Note: the PDK is modified. The flow below ran on IHP SG13G2 with a modified .lib file, in which the cells' delays, pin capacitances and power were randomly rescaled. The results are therefore not those of the original IHP SG13G2. The other PDK files (.lef, .gds, wire RC) are unchanged.

===== src/rtl/mux_scan_sequencer_if.sv =====
// Signal bundle between the scan sequencer, its requester, the downstream lane mux
// and the capture consumer.
interface mux_scan_sequencer_if;
  logic       start;
  logic [5:0] start_idx;
  logic [6:0] count;
  logic [5:0] sel;
  logic [7:0] mux_dout;
  logic [7:0] out_data;
  logic [5:0] out_idx;
  logic       out_valid;
  logic       out_ready;
  logic       busy;
  logic       done;

  modport master (
    output start, start_idx, count, mux_dout, out_ready,
    input  sel, out_data, out_idx, out_valid, busy, done
  );

  modport slave (
    input  start, start_idx, count, mux_dout, out_ready,
    output sel, out_data, out_idx, out_valid, busy, done
  );
endinterface


===== src/rtl/mux_scan_sequencer.sv =====
// Walks a range of lanes through an external 64:1 byte mux, waits MUX_LAT cycles per lane,
// then queues {byte, lane} into a first-word-fall-through output FIFO.
module mux_scan_sequencer #(
  parameter int unsigned MUX_LAT    = 4,
  parameter int unsigned FIFO_DEPTH = 4
) (
  input logic                 clk,
  input logic                 rst_n,
  mux_scan_sequencer_if.slave bus
);
  localparam int unsigned Aw = $clog2(FIFO_DEPTH);
  typedef logic [Aw:0] occ_t;
  localparam occ_t       FullOcc    = occ_t'(FIFO_DEPTH);
  localparam logic [3:0] SettleLast = 4'(MUX_LAT - 1);

  typedef enum logic [1:0] {StIdle, StSettle, StCapture} state_e;

  state_e        state_q, state_d;
  logic [5:0]    cur_idx_q, cur_idx_d;
  logic [6:0]    remaining_q, remaining_d;
  logic [3:0]    settle_cnt_q, settle_cnt_d;

  logic [13:0]   mem_q [FIFO_DEPTH];
  logic [Aw-1:0] wr_ptr_q, wr_ptr_d;
  logic [Aw-1:0] rd_ptr_q, rd_ptr_d;
  occ_t          occ_q, occ_d;

  logic          fifo_valid, fifo_full, push, pop, can_push, done;

  assign fifo_valid = (occ_q != '0);
  assign fifo_full  = (occ_q == FullOcc);
  assign pop        = fifo_valid & bus.out_ready;
  // A pop in the same cycle frees the slot, so a full FIFO can still accept a write.
  assign can_push   = ~fifo_full | pop;

  always_comb begin
    state_d      = state_q;
    cur_idx_d    = cur_idx_q;
    remaining_d  = remaining_q;
    settle_cnt_d = settle_cnt_q;
    push         = 1'b0;
    done         = 1'b0;
    case (state_q)
      StIdle: begin
        if (bus.start && (bus.count != 7'd0)) begin
          cur_idx_d    = bus.start_idx;
          remaining_d  = (bus.count > 7'd64) ? 7'd64 : bus.count;
          settle_cnt_d = 4'd0;
          state_d      = StSettle;
        end
      end
      StSettle: begin
        if (settle_cnt_q == SettleLast) begin
          state_d = StCapture;
        end else begin
          settle_cnt_d = settle_cnt_q + 4'd1;
        end
      end
      StCapture: begin
        if (can_push) begin
          push = 1'b1;
          if (remaining_q == 7'd1) begin
            done        = 1'b1;
            remaining_d = 7'd0;
            state_d     = StIdle;
          end else begin
            remaining_d  = remaining_q - 7'd1;
            cur_idx_d    = cur_idx_q + 6'd1;
            settle_cnt_d = 4'd0;
            state_d      = StSettle;
          end
        end
      end
      default: state_d = StIdle;
    endcase
  end

  always_comb begin
    wr_ptr_d = wr_ptr_q;
    rd_ptr_d = rd_ptr_q;
    occ_d    = occ_q;
    if (push) wr_ptr_d = wr_ptr_q + 1'b1;
    if (pop)  rd_ptr_d = rd_ptr_q + 1'b1;
    case ({push, pop})
      2'b10:   occ_d = occ_q + 1'b1;
      2'b01:   occ_d = occ_q - 1'b1;
      default: occ_d = occ_q;
    endcase
  end

  always_ff @(posedge clk or negedge rst_n) begin
    if (!rst_n) begin
      state_q      <= StIdle;
      cur_idx_q    <= 6'd0;
      remaining_q  <= 7'd0;
      settle_cnt_q <= 4'd0;
      wr_ptr_q     <= '0;
      rd_ptr_q     <= '0;
      occ_q        <= '0;
    end else begin
      state_q      <= state_d;
      cur_idx_q    <= cur_idx_d;
      remaining_q  <= remaining_d;
      settle_cnt_q <= settle_cnt_d;
      wr_ptr_q     <= wr_ptr_d;
      rd_ptr_q     <= rd_ptr_d;
      occ_q        <= occ_d;
    end
  end

  always_ff @(posedge clk) begin
    if (push) mem_q[wr_ptr_q] <= {bus.mux_dout, cur_idx_q};
  end

  // Head is masked while empty so reset shows zeros without clearing the storage.
  assign {bus.out_data, bus.out_idx} = fifo_valid ? mem_q[rd_ptr_q] : 14'd0;
  assign bus.out_valid = fifo_valid;
  assign bus.sel       = cur_idx_q;
  assign bus.busy      = (state_q != StIdle);
  assign bus.done      = done;
endmodule


===== src/flat_wrapper.sv =====
// flat-port wrapper written by rule: the top's interface ports become plain ports
module mux_scan_sequencer_flat 
#(
  parameter int unsigned MUX_LAT    = 4,
  parameter int unsigned FIFO_DEPTH = 4
)
  (clk, rst_n, bus_start, bus_start_idx, bus_count, bus_mux_dout, bus_out_ready, bus_sel, bus_out_data, bus_out_idx, bus_out_valid, bus_busy, bus_done);
  mux_scan_sequencer_if bus_i ();
  input logic clk;
  input logic rst_n;
  input wire logic [$bits(bus_i.start)-1:0] bus_start;
  input wire logic [$bits(bus_i.start_idx)-1:0] bus_start_idx;
  input wire logic [$bits(bus_i.count)-1:0] bus_count;
  input wire logic [$bits(bus_i.mux_dout)-1:0] bus_mux_dout;
  input wire logic [$bits(bus_i.out_ready)-1:0] bus_out_ready;
  output wire logic [$bits(bus_i.sel)-1:0] bus_sel;
  output wire logic [$bits(bus_i.out_data)-1:0] bus_out_data;
  output wire logic [$bits(bus_i.out_idx)-1:0] bus_out_idx;
  output wire logic [$bits(bus_i.out_valid)-1:0] bus_out_valid;
  output wire logic [$bits(bus_i.busy)-1:0] bus_busy;
  output wire logic [$bits(bus_i.done)-1:0] bus_done;
  assign bus_i.start = bus_start;
  assign bus_i.start_idx = bus_start_idx;
  assign bus_i.count = bus_count;
  assign bus_i.mux_dout = bus_mux_dout;
  assign bus_i.out_ready = bus_out_ready;
  assign bus_sel = bus_i.sel;
  assign bus_out_data = bus_i.out_data;
  assign bus_out_idx = bus_i.out_idx;
  assign bus_out_valid = bus_i.out_valid;
  assign bus_busy = bus_i.busy;
  assign bus_done = bus_i.done;
  mux_scan_sequencer #(.MUX_LAT(MUX_LAT), .FIFO_DEPTH(FIFO_DEPTH)) u_core (.clk(clk), .rst_n(rst_n), .bus(bus_i));
endmodule

===== config.mk =====
export PLATFORM = ihp-sg13g2
export DESIGN_NAME = mux_scan_sequencer_flat
export DESIGN_NICKNAME = d
export VERILOG_FILES = /design/src/rtl/mux_scan_sequencer_if.sv /design/src/rtl/mux_scan_sequencer.sv /design/src/flat_wrapper.sv
export SDC_FILE = /design/constraint.sdc
export NUM_CORES = 1
export LEC_CHECK = 0
export BUFFER_PORTS_ARGS = -buffer_cell sg13g2_buf_2
export CAP_MARGIN = 20
export CORE_ASPECT_RATIO = 1.4
export CORE_MARGIN = 24
export CORE_UTILIZATION = 52
export DETAILED_ROUTE_END_ITERATION = 6
export LIB_FILES = /design/modified/sg13g2_stdcell_typ_1p20V_25C.lib
export PLACE_DENSITY = 0.82
export SYNTH_ARGS = -nofsm -noshare
export SYNTH_HDL_FRONTEND = slang
export SYNTH_SLANG_ARGS = --single-unit

===== constraint.sdc =====
create_clock -name clk -period 1.2 [get_ports clk]
set_input_delay 0.24 -clock clk [delete_from_list [all_inputs] [get_ports clk]]
set_output_delay 0.24 -clock clk [all_outputs]
set_load 0.02 [all_outputs]

===== ihp-sg13g2_excerpts/config.mk =====
# Excerpt of ihp-sg13g2/config.mk
# A value set with ?= is a default, which the design's own settings replace.
export DONT_USE_CELLS += \
sg13g2_lgcp_1 \
sg13g2_sighold \
sg13g2_slgcp_1 \
sg13g2_dfrbp_2
export IO_PLACER_V ?= Metal2
export IO_PLACER_H ?= Metal3
export MIN_ROUTING_LAYER    ?= Metal2
export MAX_ROUTING_LAYER    ?= Metal5

===== ihp-sg13g2_excerpts/tech.lef =====
# Excerpt of ihp-sg13g2/lef/sg13g2_tech.lef
LAYER Metal2
  TYPE ROUTING ;
  DIRECTION VERTICAL ;
  PITCH 0.48 ;
  WIDTH 0.20 ;
END Metal2
LAYER Metal3
  TYPE ROUTING ;
  DIRECTION HORIZONTAL ;
  PITCH 0.42 ;
  WIDTH 0.20 ;
END Metal3
LAYER Metal4
  TYPE ROUTING ;
  DIRECTION VERTICAL ;
  PITCH 0.48 ;
  WIDTH 0.20 ;
END Metal4
LAYER Metal5
  TYPE ROUTING ;
  DIRECTION HORIZONTAL ;
  PITCH 0.42 ;
  WIDTH 0.20 ;
END Metal5
# Excerpt of ihp-sg13g2/lef/sg13g2_stdcell.lef
SITE CoreSite
  CLASS CORE ;
  SIZE 0.48 BY 3.78 ;
END CoreSite

===== ihp-sg13g2_excerpts/setRC.tcl =====
# Excerpt of ihp-sg13g2/setRC.tcl
# Resistance in kohm and capacitance in pF, per um of wire. Final timing uses extracted values instead.
set_layer_rc -layer Metal2 -resistance 2.53519E-03 -capacitance 1.69121E-04
set_layer_rc -layer Metal3 -resistance 1.54329E-03 -capacitance 1.82832E-04
set_layer_rc -layer Metal4 -resistance 6.31424E-04 -capacitance 1.66454E-04
set_layer_rc -layer Metal5 -resistance 6.84051E-04 -capacitance 8.57431E-05
set_wire_rc -signal -resistance 2.07259E-03 -capacitance 1.73072E-04
set_wire_rc -clock -resistance 2.48603E-03 -capacitance 1.44812E-04

===== ihp-sg13g2_excerpts/modified/cells.lib =====
/* modified .lib (not the original values) */
/* An excerpt, not the whole library; the values are the modified ones that the flow read. It holds,
   for a selection of cell families, the type with the most instances after synthesis of run 1. It
   also covers part of the worst setup path after layout of run 1. Some of that path's arcs have
   their delay table, with only the index points near the path's slews and loads. Where several
   tables fit an arc's edges, the slowest sets its delay; tables that set no delay on this path are
   left out. Further tables are examples, with their first few index points only. Everything else is
   left out. */
/* /design/modified/sg13g2_stdcell_typ_1p20V_25C.lib (modified) */
library (sg13g2_stdcell_typ_1p20V_25C) {
  delay_model : table_lookup;
  capacitive_load_unit (1,pf);
  leakage_power_unit : "1pW";
  time_unit : "1ns";
  voltage_unit : "1V";
  nom_voltage : 1.2;
  power_lut_template (POWER_7x7ds1) {
    variable_1 : input_transition_time;
    variable_2 : total_output_net_capacitance;
  }
  lu_table_template (TIMING_DELAY_7x7ds1) {
    variable_1 : input_net_transition;
    variable_2 : total_output_net_capacitance;
  }
  power_lut_template (passive_POWER_7x1ds1) {
    variable_1 : input_transition_time;
  }
  cell (sg13g2_a21oi_1) {
    area : 9.072;
    cell_leakage_power : 111.043;
    pin (Y) {
      direction : "output";
      function : "!((A1*A2)+B1)";
      timing () {
        related_pin : "A1";
        timing_sense : negative_unate;
        timing_type : combinational;
        cell_rise (TIMING_DELAY_7x7ds1) {
          index_1 ("0.0186, 0.0966");
          index_2 ("0.001, 0.0234");
          values ( \
            "0.0623906, 0.237675", \
            "0.0966216, 0.280845" \
          );
        }
      }
    }
    pin (A1) {
      direction : "input";
      capacitance : 0.00322489;
    }
    pin (A2) {
      direction : "input";
      capacitance : 0.00326295;
    }
    pin (B1) {
      direction : "input";
      capacitance : 0.00307977;
    }
  }
  cell (sg13g2_and2_1) {
    area : 9.072;
    cell_leakage_power : 122.473;
    pin (X) {
      direction : "output";
      function : "(A*B)";
      timing () {
        related_pin : "A";
        timing_sense : positive_unate;
        timing_type : combinational;
        cell_rise (TIMING_DELAY_7x7ds1) {
          index_1 ("0.0186, 0.0966");
          index_2 ("0.001, 0.0234");
          values ( \
            "0.0556899, 0.113469", \
            "0.0827292, 0.141326" \
          );
        }
      }
    }
    pin (A) {
      direction : "input";
      capacitance : 0.00282224;
    }
    pin (B) {
      direction : "input";
      capacitance : 0.00281509;
    }
  }
  cell (sg13g2_buf_1) {
    area : 7.2576;
    cell_leakage_power : 130.174;
    pin (X) {
      direction : "output";
      function : "A";
    }
    pin (A) {
      direction : "input";
      capacitance : 0.00303294;
    }
  }
  cell (sg13g2_buf_16) {
    area : 45.36;
    pin (X) {
      direction : "output";
      function : "A";
      timing () {
        related_pin : "A";
        timing_sense : positive_unate;
        timing_type : combinational;
        cell_rise (TIMING_DELAY_7x7ds1) {
          index_1 ("0.0966, 0.174");
          index_2 ("0.001, 0.3744, 0.624");
          values ( \
            "0.0908017, 0.163713, 0.206362", \
            "0.114485, 0.189352, 0.231812" \
          );
        }
      }
    }
    pin (A) {
      direction : "input";
      capacitance : 0.0228469;
    }
  }
  cell (sg13g2_buf_2) {
    area : 9.072;
    pin (X) {
      direction : "output";
      function : "A";
      timing () {
        related_pin : "A";
        timing_sense : positive_unate;
        timing_type : combinational;
        cell_fall (TIMING_DELAY_7x7ds1) {
          index_1 ("0.0186, 0.0966");
          index_2 ("0.001, 0.0468, 0.078");
          values ( \
            "0.0592163, 0.118891, 0.152975", \
            "0.0944088, 0.155345, 0.189511" \
          );
        }
      }
    }
    pin (A) {
      direction : "input";
      capacitance : 0.00350981;
    }
  }
  cell (sg13g2_dfrbpq_1) {
    area : 48.9888;
    cell_leakage_power : 648.355;
    pin (Q) {
      direction : "output";
      function : "IQ";
    }
    pin (CLK) {
      direction : "input";
      capacitance : 0.00398834;
      internal_power () {
        rise_power (passive_POWER_7x1ds1) {
          index_1 ("0.0186, 0.0966");
          values ( \
            "0.00684902, 0.00660951" \
          );
        }
      }
    }
    pin (D) {
      direction : "input";
      capacitance : 0.00204425;
    }
    pin (RESET_B) {
      direction : "input";
      capacitance : 0.00732479;
    }
    ff (IQ,IQN) {
      clear : "RESET_B'";
      clocked_on : "CLK";
      next_state : "D";
    }
  }
  cell (sg13g2_dfrbpq_2) {
    area : 50.8032;
    pin (Q) {
      direction : "output";
      function : "IQ";
      timing () {
        related_pin : "CLK";
        timing_sense : non_unate;
        timing_type : rising_edge;
        cell_rise (TIMING_DELAY_7x7ds1) {
          index_1 ("0.0186, 0.0966, 0.174");
          index_2 ("0.001, 0.0468, 0.078");
          values ( \
            "0.16078, 0.229675, 0.271492", \
            "0.196827, 0.265714, 0.307499", \
            "0.221486, 0.290358, 0.332103" \
          );
        }
      }
    }
    pin (CLK) {
      direction : "input";
      capacitance : 0.00400185;
    }
    pin (D) {
      direction : "input";
      capacitance : 0.00204952;
    }
    pin (RESET_B) {
      direction : "input";
      capacitance : 0.00738824;
    }
    ff (IQ,IQN) {
      clear : "RESET_B'";
      clocked_on : "CLK";
      next_state : "D";
    }
  }
  cell (sg13g2_inv_1) {
    area : 5.4432;
    cell_leakage_power : 69.9336;
    pin (Y) {
      direction : "output";
      function : "!(A)";
      timing () {
        related_pin : "A";
        timing_sense : negative_unate;
        timing_type : combinational;
        cell_rise (TIMING_DELAY_7x7ds1) {
          index_1 ("0.0186, 0.0966, 0.174");
          index_2 ("0.001, 0.0234, 0.039");
          values ( \
            "0.0211816, 0.0874438, 0.131981", \
            "0.0410284, 0.1312, 0.177512", \
            "0.0509431, 0.165861, 0.217574" \
          );
        }
      }
    }
    pin (A) {
      direction : "input";
      capacitance : 0.00412913;
    }
  }
  cell (sg13g2_mux2_1) {
    area : 18.144;
    cell_leakage_power : 206.925;
    pin (X) {
      direction : "output";
      function : "(!S*A0)+(S*A1)";
      internal_power () {
        related_pin : "S";
        rise_power (POWER_7x7ds1) {
          index_1 ("0.0186, 0.0966");
          index_2 ("0.001, 0.0234, 0.039");
          values ( \
            "0.00880447, 0.00917365, 0.00920032", \
            "0.00871587, 0.00906633, 0.00912298" \
          );
        }
      }
    }
    pin (A0) {
      direction : "input";
      capacitance : 0.00364252;
    }
    pin (A1) {
      direction : "input";
      capacitance : 0.00377884;
    }
    pin (S) {
      direction : "input";
      capacitance : 0.00661591;
    }
  }
  cell (sg13g2_mux4_1) {
    area : 38.1024;
    pin (X) {
      direction : "output";
      function : "(A0*(!S0*!S1))+(A1*(S0*!S1))+(A2*(!S0*S1))+(A3*(S0*S1))";
      timing () {
        related_pin : "S0";
        timing_sense : negative_unate;
        timing_type : combinational;
        when : "(A2 * !A3 * S1)";
        cell_fall (TIMING_DELAY_7x7ds1) {
          index_1 ("0.0186, 0.0966, 0.174");
          index_2 ("0.001, 0.0234");
          values ( \
            "0.216267, 0.306115", \
            "0.260215, 0.349906", \
            "0.28825, 0.377844" \
          );
        }
      }
    }
    pin (A0) {
      direction : "input";
      capacitance : 0.00364494;
    }
    pin (A1) {
      direction : "input";
      capacitance : 0.00361526;
    }
    pin (A2) {
      direction : "input";
      capacitance : 0.00364318;
    }
    pin (A3) {
      direction : "input";
      capacitance : 0.00372408;
    }
    pin (S0) {
      direction : "input";
      capacitance : 0.0108059;
    }
    pin (S1) {
      direction : "input";
      capacitance : 0.00657365;
    }
  }
  cell (sg13g2_nand2_1) {
    area : 7.2576;
    cell_leakage_power : 80.4331;
    pin (Y) {
      direction : "output";
      function : "!(A*B)";
      timing () {
        related_pin : "A";
        timing_sense : negative_unate;
        timing_type : combinational;
        cell_rise (TIMING_DELAY_7x7ds1) {
          index_1 ("0.0186, 0.0966");
          index_2 ("0.001, 0.0234");
          values ( \
            "0.0231724, 0.0885975", \
            "0.0445797, 0.132103" \
          );
        }
      }
    }
    pin (A) {
      direction : "input";
      capacitance : 0.0031168;
    }
    pin (B) {
      direction : "input";
      capacitance : 0.00321637;
    }
  }
  cell (sg13g2_nor2b_1) {
    area : 9.072;
    cell_leakage_power : 205.808;
    pin (Y) {
      direction : "output";
      function : "!(A+!B_N)";
      timing () {
        related_pin : "B_N";
        timing_sense : positive_unate;
        timing_type : combinational;
        cell_fall (TIMING_DELAY_7x7ds1) {
          index_1 ("0.0186, 0.0966, 0.174");
          index_2 ("0.001, 0.0234, 0.039");
          values ( \
            "0.0518573, 0.0993687, 0.130165", \
            "0.0812449, 0.129796, 0.160661", \
            "0.0994875, 0.148901, 0.179824" \
          );
        }
      }
    }
    pin (A) {
      direction : "input";
      capacitance : 0.00339124;
    }
    pin (B_N) {
      direction : "input";
      capacitance : 0.00262848;
    }
  }
  cell (sg13g2_o21ai_1) {
    area : 9.072;
    cell_leakage_power : 163.366;
    pin (Y) {
      direction : "output";
      function : "!((A1+A2)*B1)";
      timing () {
        related_pin : "A1";
        timing_sense : negative_unate;
        timing_type : combinational;
        cell_rise (TIMING_DELAY_7x7ds1) {
          index_1 ("0.0186, 0.0966");
          index_2 ("0.001, 0.0234, 0.039");
          values ( \
            "0.0688467, 0.230336, 0.340914", \
            "0.0982087, 0.263713, 0.374582" \
          );
        }
      }
      internal_power () {
        related_pin : "B1";
        rise_power (POWER_7x7ds1) {
          index_1 ("0.0186, 0.0966, 0.174");
          index_2 ("0.001, 0.0234, 0.039");
          values ( \
            "0.000966638, 0.00125977, 0.00125542", \
            "0.000879099, 0.00112505, 0.00114729", \
            "0.000963732, 0.00104248, 0.00112031" \
          );
        }
      }
    }
    pin (A1) {
      direction : "input";
      capacitance : 0.00485503;
    }
    pin (A2) {
      direction : "input";
      capacitance : 0.00481046;
    }
    pin (B1) {
      direction : "input";
      capacitance : 0.00462187;
    }
  }
  cell (sg13g2_or2_1) {
    area : 9.072;
    cell_leakage_power : 162.002;
    pin (X) {
      direction : "output";
      function : "(A+B)";
      timing () {
        related_pin : "A";
        timing_sense : positive_unate;
        timing_type : combinational;
        cell_rise (TIMING_DELAY_7x7ds1) {
          index_1 ("0.0186, 0.0966");
          index_2 ("0.001, 0.0234, 0.039");
          values ( \
            "0.0648217, 0.140692, 0.19064", \
            "0.10756, 0.184032, 0.234041" \
          );
        }
      }
    }
    pin (A) {
      direction : "input";
      capacitance : 0.00281437;
    }
    pin (B) {
      direction : "input";
      capacitance : 0.00261872;
    }
  }
  cell (sg13g2_tiehi) {
    area : 7.2576;
    cell_leakage_power : 59.8081;
    pin (L_HI) {
      direction : "output";
      function : "1";
    }
  }
  cell (sg13g2_xnor2_1) {
    area : 14.5152;
    cell_leakage_power : 294.098;
    pin (Y) {
      direction : "output";
      function : "!(A^B)";
      timing () {
        related_pin : "A";
        timing_sense : non_unate;
        timing_type : combinational;
        cell_rise (TIMING_DELAY_7x7ds1) {
          index_1 ("0.0186, 0.0966, 0.174");
          index_2 ("0.001, 0.0234");
          values ( \
            "0.0658193, 0.225562", \
            "0.0991447, 0.264485", \
            "0.119847, 0.298104" \
          );
        }
      }
    }
    pin (A) {
      direction : "input";
      capacitance : 0.00663371;
    }
    pin (B) {
      direction : "input";
      capacitance : 0.00600421;
    }
  }
}

The following results are with the modified .lib, not the original.
### Use of the excerpt's cells after synthesis of run 1

Cells by type:

| cell type | count | area (um^2) |
|---|---|---|
| dfrbpq_1 | 82 | 4017.1 |
| mux2_1 | 51 | 925.3 |
| o21ai_1 | 26 | 235.9 |
| nand2_1 | 20 | 145.2 |
| nor2b_1 | 17 | 154.2 |
| mux4_1 | 14 | 533.4 |
| inv_1 | 14 | 76.2 |
| a21oi_1 | 13 | 117.9 |
| buf_1 | 7 | 50.8 |
| buf_2 | 5 | 45.4 |
| xnor2_1 | 4 | 58.1 |
| and2_1 | 4 | 36.3 |
| or2_1 | 4 | 36.3 |
| tiehi | 1 | 7.3 |
| other types (19) | 89 | 923.1 |
| all cells | 351 | 7362.4 |

### Slew, load and delay along the final worst setup path of run 1

Extracted parasitics: loads include the wires, and delays are computed at the effective capacitance, not at the whole load.

| launch | value |
|---|---|
| path type | flip-flop to output port |
| launch clock arrival | 0.3721 ns |

Arcs:

| cell type | timing arc | edges | wire delay to the input (ns) | slew at the input (ns) | fanout | load capacitance (pF) | cell delay (ns) | arrival at the output (ns) |
|---|---|---|---|---|---|---|---|---|
| dfrbpq_2 | CLK->Q | rise->rise | 0.0000 | 0.0389 | 3 | 0.0471 | 0.2388 | 0.6109 |
| buf_16 | A->X | rise->rise | 0.0012 | 0.0988 | 8 | 0.1280 | 0.1152 | 0.7273 |
| mux4_1 | S0->X | rise->fall | 0.0020 | 0.0455 | 1 | 0.0103 | 0.2686 | 0.9979 |
| nor2b_1 | B_N->Y | fall->fall | 0.0002 | 0.0659 | 1 | 0.0041 | 0.0764 | 1.0745 |
| buf_2 | A->X | fall->fall | 0.0000 | 0.0252 | 1 | 0.0240 | 0.0920 | 1.1666 |

| at the end point | value |
|---|---|
| data arrival time | 1.1670 ns |
| data required time | 0.9600 ns |
| setup slack | -0.2070 ns |

The following results are with the modified .lib, not the original.
==> flow_summary.json, run 1 <==
{
  "drcViolationCount": 0,
  "cp_data_required_time_ns": 0.96,
  "grt_max_degree": 17,
  "grt_pass1_wl_mm": 21.8,
  "cp_slowest_cell": "mux4_1",
  "instances_no_fill": 537,
  "antenna_found_initial": 0,
  "final_area_mm2": 0.00944,
  "clkTransAtPathRegs_ns": 0.04,
  "routedWlPerCell_um": 25.5,
  "ys_seq_area_share_pct": 54.6,
  "p_leak_nw": 365,
  "wirelength_metal2_mm": 7.55,
  "yosysWarningCount": 1,
  "crit_chain": "buf_16, mux4_1, nor2b_1, buf_2",
  "avgSynthCellArea_um2": 21.0,
  "htreeDepth": 4,
  "startpoint_type": "register",
  "grt-ovfl-total": 0,
  "dr.max_layer_used": "Metal5",
  "hold_violations": 0,
  "antenna_cells": 0,
  "r2r_start": "u_core.state_q[1]",
  "antenna_left": 0,
  "chipHeight_um": 189,
  "setup_viol": 16,
  "syn_inst": 351,
  "ios": 48,
  "hp-class": "in -> async",
  "ir_drop_mv": 5.10,
  "num_rows": 36,
  "clockBufferDepth": 2,
  "n_tap_cell": 0,
  "grt_use_total_pct": 6.94,
  "ys_ff_latch": 82,
  "endpoint_kind": "output port",
  "powerDensity_mw_per_mm2": 882,
  "vias": 3215,
  "place.gp.congestion": 0.533,
  "numCtsBuffers": 17,
  "dp.cells": 491,
  "fin_nets": 550,
  "clockRootBuffer": "buf_4",
  "io_buffers": 47,
  "dieArea_mm2": 0.0280,
  "clkLatencyLatePin_ns": 0.37,
  "placed_cell_area_mm2": 0.00857,
  "path_max_fanout": 8,
  "path_class": "reg -> out",
  "period_share_pct": 117,
  "setup_slack_ns": -0.207,
  "drv_fanout": 1,
  "fmax_mhz": 711,
  "cts_tree": "built",
  "drt_iter0_markers": 255,
  "worst_slew_pin_slew_ns": 0.302,
  "wirelength_mm": 13.7,
  "cap_violations": 0,
  "status": "finished with violations",
  "violations": "max-fanout violations, negative setup slack",
  "synth_area_mm2": 0.00736,
  "drive_above_1_share_pct": 23.5,
  "initial_core_util_pct": 53.9,
  "firstDrtPassIters": 4,
  "slew_violations": 0,
  "rsz0062_at_grt": "yes",
  "clock_skew_ns": 0.00466,
  "cts_sinks": 82,
  "die_w_um": 149,
  "period_needed_ns": 1.41,
  "crit_start": "u_core.rd_ptr_q[0]",
  "dp_hpwl_mm": 10.2,
  "syn_to_final_growth_pct": 28.2,
  "coreArea_mm2": 0.0137,
  "wl_metal3_mm": 5.57,
  "synth_cell_types": 33,
  "path_delay_family": "multiplexers",
  "grt_pass1_vias": 3354,
  "crit_buf_inv": 2,
  "crit_arrival_ns": 1.17,
  "viasPerCell": 5.99,
  "slew_headroom_pct": 88.0,
  "slowest_delay_ns": 0.27,
  "wl_metal4_um": 568
}
## worst register-to-register path, stage delays in order (launching register included)
cell	delay, ns
dfrbpq_2	0.20
nand2b_1	0.09
a21oi_2	0.13
buf_8	0.11
nand2_2	0.06
or2_2	0.20
buf_8	0.11
mux2_1	0.16
## final timing paths
check	endpoint	slack, ns	depth (start not counted)
hold reg to reg	u_core.mem_q[3][1]	0.29	2
setup / recovery	bus_out_data[7]	-0.21	4
hold / removal	u_core.remaining_q[4]	0.1	1
min in group clk	u_core.mem_q[1][11]	0.10	2
max in group asynchronous	u_core.remaining_q[5]	0.73	2
setup reg to reg	u_core.mem_q[1][13]	0.03	7
## routing by layer
metal	GRT usage, %	vias up
Metal5	0	-
Metal4	0.241	2
Metal3	10.1	93
Metal2	18.2	1472
Metal1	-	1648
## cell usage after synthesis
cell | number | area share [%]
nand2_1 | 20 | 2.0
tiehi | 1 | 0.099
xnor2_1 | 4 | 0.79
or3_1 | 1 | 0.17
nand2_2 | 1 | 0.15
nand2b_1 | 6 | 0.74
mux2_1 | 51 | 13
nand3b_1 | 2 | 0.35
nand3_1 | 17 | 2.1
buf_4 | 6 | 1.2
nor2b_1 | 17 | 2.1
a221oi_1 | 1 | 0.20
inv_1 | 14 | 1.0
buf_2 | 5 | 0.62
buf_1 | 7 | 0.69
and2_1 | 4 | 0.49
or2_1 | 4 | 0.49
a21oi_2 | 1 | 0.20
and4_1 | 2 | 0.39
xor2_1 | 1 | 0.20
nor2_1 | 17 | 1.7
a21oi_1 | 13 | 1.6
nor2_2 | 1 | 0.15
buf_8 | 1 | 0.32
nor4_1 | 5 | 0.74
a22oi_1 | 12 | 1.8
nand4_1 | 2 | 0.30
nor4_2 | 1 | 0.30
nor3_1 | 9 | 1.1
dfrbpq_1 | 82 | 55
mux4_1 | 14 | 7.2
a21o_1 | 3 | 0.52
o21ai_1 | 26 | 3.2
## cell usage in the layout (no fill, tap or decap), types with 6 or more instances in the layout
master	instances
buf_1	37
buf_2	56
mux4_1	14
buf_8	31
nor3_1	8
a21oi_2	6
nor2b_1	10
mux2_1	51
nand2b_1	6
buf_4	11
nand2_1	19
nand3_1	17
a21oi_1	8
dfrbpq_1	79
a22oi_1	12
tiehi	56
nor2_1	14
o21ai_1	26
inv_1	27
nor2b_2	7
## timing repair
action                                  CTS  global route
endpoints found under the setup margin   64            64
hold buffers                              0             0
endpoints found under the hold margin     0             0
setup buffers                             8             8
pin swaps                                 3             6
gates cloned                              0             0
gates resized for setup                  19            28
## per-stage QoR
stage          utilization [%]  hold WS (ns)  total power [mW]  setup TNS [ns]  setup slack (ns)
6_report                  69.2        0.0964              8.33           -2.84            -0.207
4_1_cts                   67.8        0.0779              8.22           -3.18            -0.227
3_5_place_dp              62.8         0.286              6.44           -5.13            -0.126
3_3_place_gp              62.8         0.284              6.34           -3.23           -0.0957
5_1_grt                   69.2        0.0586              8.83           -4.55            -0.273
2_1_floorplan                -         0.270              5.48          -0.272           -0.0273
## sequential cells by signal, summed over array words and instances, names as in the netlist
signal and flops:
u_core.rd_ptr_q 2, u_core.settle_cnt_q 4, u_core.mem_q 56, u_core.wr_ptr_q 2
u_core.state_q 2, u_core.bus.sel 6, u_core.occ_q 3, u_core.remaining_q 7
## area by class of cell
cell class,instances,area (um^2)
Timing Repair Buffer,119,1320
Clock inverter,14,76.2
Clock buffer,17,392
Sequential cell,82,4020
Fill cell,593,4210
Tie cell,56,406
Multi-Input combinational cell,235,3140
Inverter,14,81.6
## cell families (layout without fill, tap and decap cells)
logic type	after synthesis	after routing	synth area share (%)
compound gates	56	56	7.49
xor+xnor	5	5	0.986
buf+inv	33	164	3.84
flops	82	82	54.6
mux	65	65	19.8
other cells	1	56	0.0986
simple gates	109	109	13.2
## power breakdown
group | switching [mW] | internal (mW) | total, mW
logic | 1.64 | 1.48 | 3.12
clock network | 0.936 | 0.631 | 1.57
registers | 0.585 | 3.05 | 3.64
No activity file was read; power rests on OpenSTA's default activity.
==> run 2: changes to the inputs <==
--- a/config.mk
+++ b/config.mk
@@ -6,12 +6,13 @@
 export NUM_CORES = 1
 export LEC_CHECK = 0
+export ABC_AREA = 1
 export BUFFER_PORTS_ARGS = -buffer_cell sg13g2_buf_2
 export CAP_MARGIN = 20
 export CORE_ASPECT_RATIO = 1.4
 export CORE_MARGIN = 24
-export CORE_UTILIZATION = 52
+export CORE_UTILIZATION = 53
 export DETAILED_ROUTE_END_ITERATION = 6
 export LIB_FILES = /design/modified/sg13g2_stdcell_typ_1p20V_25C.lib
-export PLACE_DENSITY = 0.82
+export PLACE_DENSITY = 0.83
 export SYNTH_ARGS = -nofsm -noshare
 export SYNTH_HDL_FRONTEND = slang
==> constraint.sdc (replaced) <==
create_clock -name clk -period 1.2 [get_ports clk]
set_input_delay 0.24 -clock clk [delete_from_list [all_inputs] [get_ports clk]]
set_output_delay 0.24 -clock clk [all_outputs]
set_load 0.005 [all_outputs]
The following results are with the modified .lib, not the original.
==> run 2 against run 1 <==
Effect of this change:
- sequential cell count unchanged
- setup slack got worse by 0.039 ns
- final cell count increased by 30%
- sequential power increased by 15%
- die area increased by 3.2%
- the flow still finishes with violations (max-fanout violations, negative setup slack)
- utilization increased by 4.6 points
- clock power increased by 55%
- worst hold slack improved by 0.059 ns
- critical path type unchanged
- power increased by 32%
==> flow_summary.json, run 2 <==
{
  "status": "finished with violations",
  "violations": "max-fanout violations, negative setup slack",
  "ir_drop_mv": 9.77,
  "routedWlPerCell_um": 25.4,
  "fin_nets": 712,
  "num_rows": 37,
  "yosysWarningCount": 1,
  "clockRootBuffer": "buf_8",
  "setup_viol": 24,
  "grt_pass1_wl_mm": 24.8,
  "largest_register": "u_core.mem_q",
  "r2r-end": "u_core.mem_q[3][3]",
  "ys_ff_latch": 82,
  "synthFlopType": "dfrbpq_1",
  "cts_sinks": 82,
  "cts_tree": "built",
  "p_leak_nw": 373,
  "reg2reg_slack_ns": -0.03,
  "synth_most_common_cell": "nor2_1",
  "hold_buffers": 0,
  "path_max_fanout": 8,
  "htreeDepth": 4,
  "firstDrtPassIters": 4,
  "nFillCells": 587,
  "io_buffers": 47,
  "synth-simple-area-share_pct": 25.5,
  "clock_skew_ns": 0.00694,
  "drive_above_1_share_pct": 33.6,
  "n_tap_cell": 0,
  "grt-ovfl-total": 0,
  "grt_pass1_vias": 3862,
  "swShare_pct": 43.7,
  "synth_cell_types": 27,
  "pwr-share-clk_pct": 22.1,
  "antenna_cells": 0,
  "antenna_found_initial": 0,
  "powerDensity_mw_per_mm2": 1040,
  "clkTransAtPathRegs_ns": 0.03,
  "slew_headroom_pct": 90.6,
  "netlist.area_leader.share_pct": 51.3,
  "ys_seq_area_share_pct": 51.3,
  "avgSynthCellArea_um2": 15.2,
  "initial_core_util_pct": 54.6,
  "final_util_pct": 73.7,
  "r2r_start": "u_core.occ_q[0]",
  "numCtsBuffers": 17,
  "crit_arrival_ns": 1.21,
  "hold_violations": 0,
  "die_w_um": 151,
  "final_common_cell": "nor2_1",
  "grtUsagemetal3_pct": 10.7,
  "period_needed_ns": 1.45,
  "coreArea_mm2": 0.0144,
  "clkLatencyLatePin_ns": 0.33,
  "seq_power_share_pct": 38.1,
  "synth_compound_area_share_pct": 10.4,
  "yosys-mux-area-fraction_pct": 3.24,
  "drt_iter0_markers": 344,
  "startpoint_type": "register",
  "viasPerCell": 5.77,
  "synthTopCellsByArea": "dfrbpq_1, nor2_1, a21oi_1",
  "dieArea_mm2": 0.0289,
  "path_class": "reg -> out",
  "internal-power_mw": 6.18,
  "wirelength_mm": 17.7,
  "period_share_pct": 120,
  "antenna_left": 0,
  "slew_violations": 0,
  "yosys.area_share.xor_xnor_pct": 1.11,
  "cap_violations": 0,
  "drv_fanout": 1,
  "worst_slew_pin_slew_ns": 0.235,
  "drcViolationCount": 0,
  "mostFrequentLayoutCells": "nor2_1, dfrbpq_1, buf_2",
  "endpoint_kind": "output port",
  "syn_inst": 516,
  "synth_area_mm2": 0.00784,
  "grt_max_degree": 17,
  "ios": 48,
  "place.gp.congestion": 0.496,
  "synth_comb_area_leader": "simple AND/OR/NAND/NOR gates",
  "hp-class": "in -> async",
  "dp_hpwl_mm": 11.1,
  "fmax_mhz": 692,
  "cp_data_required_time_ns": 0.96,
  "power.switching_mw": 4.80,
  "setup_tns_ns": -2.95,
  "rsz0062_at_grt": "yes",
  "grtUsagemetal2_pct": 20.7,
  "yosys-top-cells-count": "nor2_1, dfrbpq_1, a21oi_1",
  "syn_to_final_growth_pct": 35.1,
  "setup_slack_ns": -0.246,
  "worstRegToRegCells": 11,
  "vias": 4030,
  "clockBufferDepth": 2,
  "busiest_layer": "Metal2",
  "yosys.area.top_type": "dfrbpq_1",
  "chipHeight_um": 192,
  "grt_use_metal4_pct": 0.174,
  "grt_use_total_pct": 7.63,
  "largest_register_ffs": 56,
  "pwr-share-comb_pct": 39.8
}
==> run 2: changes by cell type in the layout (fill, tap and decap cells not counted), moves of 18 or more <==
cell	delta
a21oi_1	+18
nand2_1	+23
inv_1	+21
nor2_2	+37
nor2_1	+102
a21oi_2	+39
mux2_1	-37
==> run 2: layout make-up <==
class,instances,area [um^2],share of cell area (%)
clock buffer,17,749,7.07
clock inverter,14,76.2,0.719
inverter,44,265,2.50
multi-input combinational,365,3620,34.2
sequential,82,4030,38.0
tie,56,406,3.84
timing repair buffer,121,1450,13.7
==> run 2: power by group through the flow <==
stage	Combinational (mW)	Clock [mW]	Sequential, mW
finish	4.37	2.43	4.19
global route	4.85	2.55	4.28
detailed placement	3.34	0	4.06
CTS	3.77	2.44	4.09
floorplan	2.36	0	3.87
global placement	3.18	0	4.01
==> run 2: layer usage <==
metal / wire [um] / vias to the layer above
Metal5: 0 / -
Metal4: 915 / 0
Metal3: 6720 / 151
Metal2: 10100 / 1861
Metal1: - / 2018
==> run 2: cell families (layout without fill, tap and decap cells) <==
family / count (synthesis) / count (layout)
AND/OR/NAND/NOR: 255 / 255
multiplexers: 14 / 14
XOR/XNOR: 6 / 6
flip-flops: 82 / 82
AO/OA/AOI/OAI: 90 / 90
buffers and inverters: 68 / 196
other: 1 / 56
==> run 2: per-stage QoR <==
step / setup slack (ns) / hold WS, ns / power [mW] / area (um^2) / instances
floorplan: 0.169 / 0.280 / 6.23 / 8240 / 571
global placement: 0.00535 / 0.291 / 7.19 / 8620 / 636
detailed placement: -0.0584 / 0.296 / 7.40 / 8620 / 636
CTS: -0.208 / 0.143 / 10.3 / 9800 / 681
global route: -0.308 / 0.144 / 11.7 / 10600 / 699
finish: -0.246 / 0.155 / 11.0 / 10600 / 699
==> run 2: worst max-delay path, cell delays in order (launching register included) <==
cell and delay, ns:
dfrbpq_2 0.26, buf_8 0.13, mux2_1 0.18, a21oi_2 0.09, nor2_1 0.12, buf_2 0.11
==> run 2: how the worst max path moves through the flow <==
stage                     cells after the start                  to  slack [ns]          startpoint
after floorplan                               6     bus_out_data[0]        0.17  u_core.rd_ptr_q[0]
after global placement                       10  u_core.mem_q[3][1]       0.005       bus_out_ready
after detailed placement                     10  u_core.mem_q[0][8]       -0.06       bus_out_ready
after CTS                                     5      bus_out_idx[5]       -0.21  u_core.rd_ptr_q[0]
after global routing                          7      bus_out_idx[1]       -0.31  u_core.rd_ptr_q[0]
final                                         5      bus_out_idx[5]       -0.25  u_core.rd_ptr_q[0]
==> run 2: what timing repair did <==
action                     in CTS  in global routing
gates resized for setup        53                109
setup endpoints to repair      15                 80
pin swaps                       8                 13
setup buffers                  14                 23
==> run 3: changes to the inputs <==
CORE_UTILIZATION = 54   (was 53)
CTS_BUF_LIST = sg13g2_buf_4 sg13g2_buf_8   (was default)
PLACE_DENSITY = 0.84   (was 0.83)
The following results are with the modified .lib, not the original.
==> run 3 against run 2 <==
Effect of this change:
- the run still ends with max-fanout violations, negative setup slack unresolved
- sequential share of layout area rose by 3.1 points
- combinational power fell by 9.6%
- critical path depth unchanged
- clock power is 34% lower
- non-clock buffer count decreased by 12
- final cell count decreased by 1.7%
==> flow_summary.json, run 3 (same netlist as run 2, synthesis figures left out) <==
{
  "status": "finished with violations",
  "violations": "max-fanout violations, negative setup slack",
  "viasPerCell": 5.67,
  "drv_fanout": 1,
  "path_max_fanout": 8,
  "grtUsagemetal3_pct": 10.2,
  "cap_violations": 0,
  "p_leak_nw": 392,
  "largest_register_ffs": 56,
  "dieArea_mm2": 0.0285,
  "vias": 3896,
  "powerDensity_mw_per_mm2": 986,
  "grtUsagemetal2_pct": 19.5,
  "clkTransAtPathRegs_ns": 0.03,
  "cts_tree": "built",
  "final_common_cell": "nor2_1",
  "routedWlPerCell_um": 23.3,
  "antenna_found_initial": 0,
  "final_util_pct": 69.0,
  "grt-ovfl-total": 0,
  "dp_hpwl_mm": 11.3,
  "setup_viol": 14,
  "numCtsBuffers": 17,
  "worst_slew_pin_slew_ns": 0.190,
  "antenna_left": 0,
  "fin_nets": 700,
  "power_mw": 9.68,
  "grt_pass1_vias": 3627,
  "path_class": "reg -> out",
  "rsz0062_at_grt": "yes",
  "clockRootBuffer": "buf_8",
  "r2r_start": "u_core.occ_q[1]",
  "cp_data_required_time_ns": 0.96,
  "cts_sinks": 82,
  "slew_headroom_pct": 92.4,
  "firstDrtPassIters": 5,
  "coreArea_mm2": 0.0142,
  "clkLatencyLatePin_ns": 0.25,
  "slew_violations": 0,
  "wirelength_metal2_mm": 9.20,
  "grt_max_degree": 17,
  "mostFrequentLayoutCells": "nor2_1, dfrbpq_1, buf_2",
  "num_rows": 37,
  "grt_use_total_pct": 7.19,
  "register_area_mm2": 0.00403,
  "n_tap_cell": 0,
  "die_w_um": 150,
  "largest_register": "u_core.mem_q",
  "ios": 48,
  "drt_iter0_markers": 263,
  "wl_metal4_um": 806,
  "reg2reg_slack_ns": 0.03,
  "grt_use_metal4_pct": 0.0955,
  "syn_to_final_growth_pct": 25.2,
  "period_needed_ns": 1.35,
  "clockBufferDepth": 2,
  "hold_violations": 0,
  "crit_arrival_ns": 1.11,
  "place.gp.congestion": 0.492,
  "clock_skew_ns": 0.00499,
  "drcViolationCount": 0,
  "worstRegToRegCells": 10,
  "multiInputGateArea_mm2": 0.00340,
  "busiest_layer": "Metal2",
  "htreeDepth": 4,
  "wl_metal3_mm": 6.00,
  "startpoint_type": "register",
  "ir_drop_mv": 7.90,
  "antenna_cells": 0,
  "fmax_mhz": 739,
  "period_share_pct": 113,
  "chipHeight_um": 191,
  "nFillCells": 633,
  "hp-class": "in -> async",
  "grt_pass1_wl_mm": 23.2,
  "endpoint_kind": "output port",
  "setup_slack_ns": -0.152,
  "wirelength_mm": 16.0,
  "drive_above_1_share_pct": 27.1,
  "r2r-end": "u_core.mem_q[0][1]",
  "initial_core_util_pct": 55.1,
  "io_buffers": 47
}
[run 3: worst max-delay path: stages (launching register included)]
cell and delay (ns):
dfrbpq_2 0.27, buf_4 0.16, mux2_1 0.19, a21oi_1 0.11
nor2_1 0.06, buf_2 0.08
[run 3: routing by layer]
layer   part of all wire, %  up-vias
Metal5                    0        -
Metal3                   37      135
Metal4                  5.0        0
Metal1                    -     1994
Metal2                   57     1767
[run 3: layout make-up]
class	instances	share of cell area (%)
Sequential cell	82	41.1
Timing Repair Buffer	109	12.6
Clock inverter	14	0.776
Tie cell	56	4.14
Multi-Input combinational cell	365	34.6
Clock buffer	17	4.09
Inverter	44	2.66
[run 3: where the power goes]
group,switching [mW],internal [mW],total (mW)
clock network,0.969,0.642,1.61
logic,2.55,1.39,3.95
registers,0.695,3.43,4.12
[run 3: worst max path at each step]
stage | from | end | cells past startpoint
6_report | u_core.rd_ptr_q[0] | bus_out_idx[1] | 5
5_1_grt | u_core.rd_ptr_q[0] | bus_out_idx[1] | 5
4_1_cts | u_core.rd_ptr_q[0] | bus_out_data[7] | 5
3_5_place_dp | bus_out_ready | u_core.mem_q[1][8] | 10
3_3_place_gp | bus_out_ready | u_core.mem_q[1][8] | 10
2_1_floorplan | u_core.rd_ptr_q[0] | bus_out_data[0] | 6
[run 3: through the flow]
| step | instance area [um^2] | setup WS (ns) | hold slack, ns | std cells | TNS, ns |
|---|---|---|---|---|---|
| 6_report | 9810 | -0.152 | 0.246 | 687 | -1.62 |
| 5_1_grt | 9810 | -0.215 | 0.228 | 687 | -2.83 |
| 4_1_cts | 9280 | -0.134 | 0.229 | 671 | -1.58 |
| 3_5_place_dp | 8650 | -0.0581 | 0.296 | 638 | -0.776 |
| 3_3_place_gp | 8650 | -0.0224 | 0.293 | 638 | -0.0787 |
| 2_1_floorplan | 8240 | 0.169 | 0.280 | 571 | 0 |
[run 3: repair_timing]
action	4_1_cts	5_1_grt
resized for setup	34	72
endpoints found under the setup margin	17	65
setup buffers	2	17
pin swaps	2	11
hold buffers	0	0
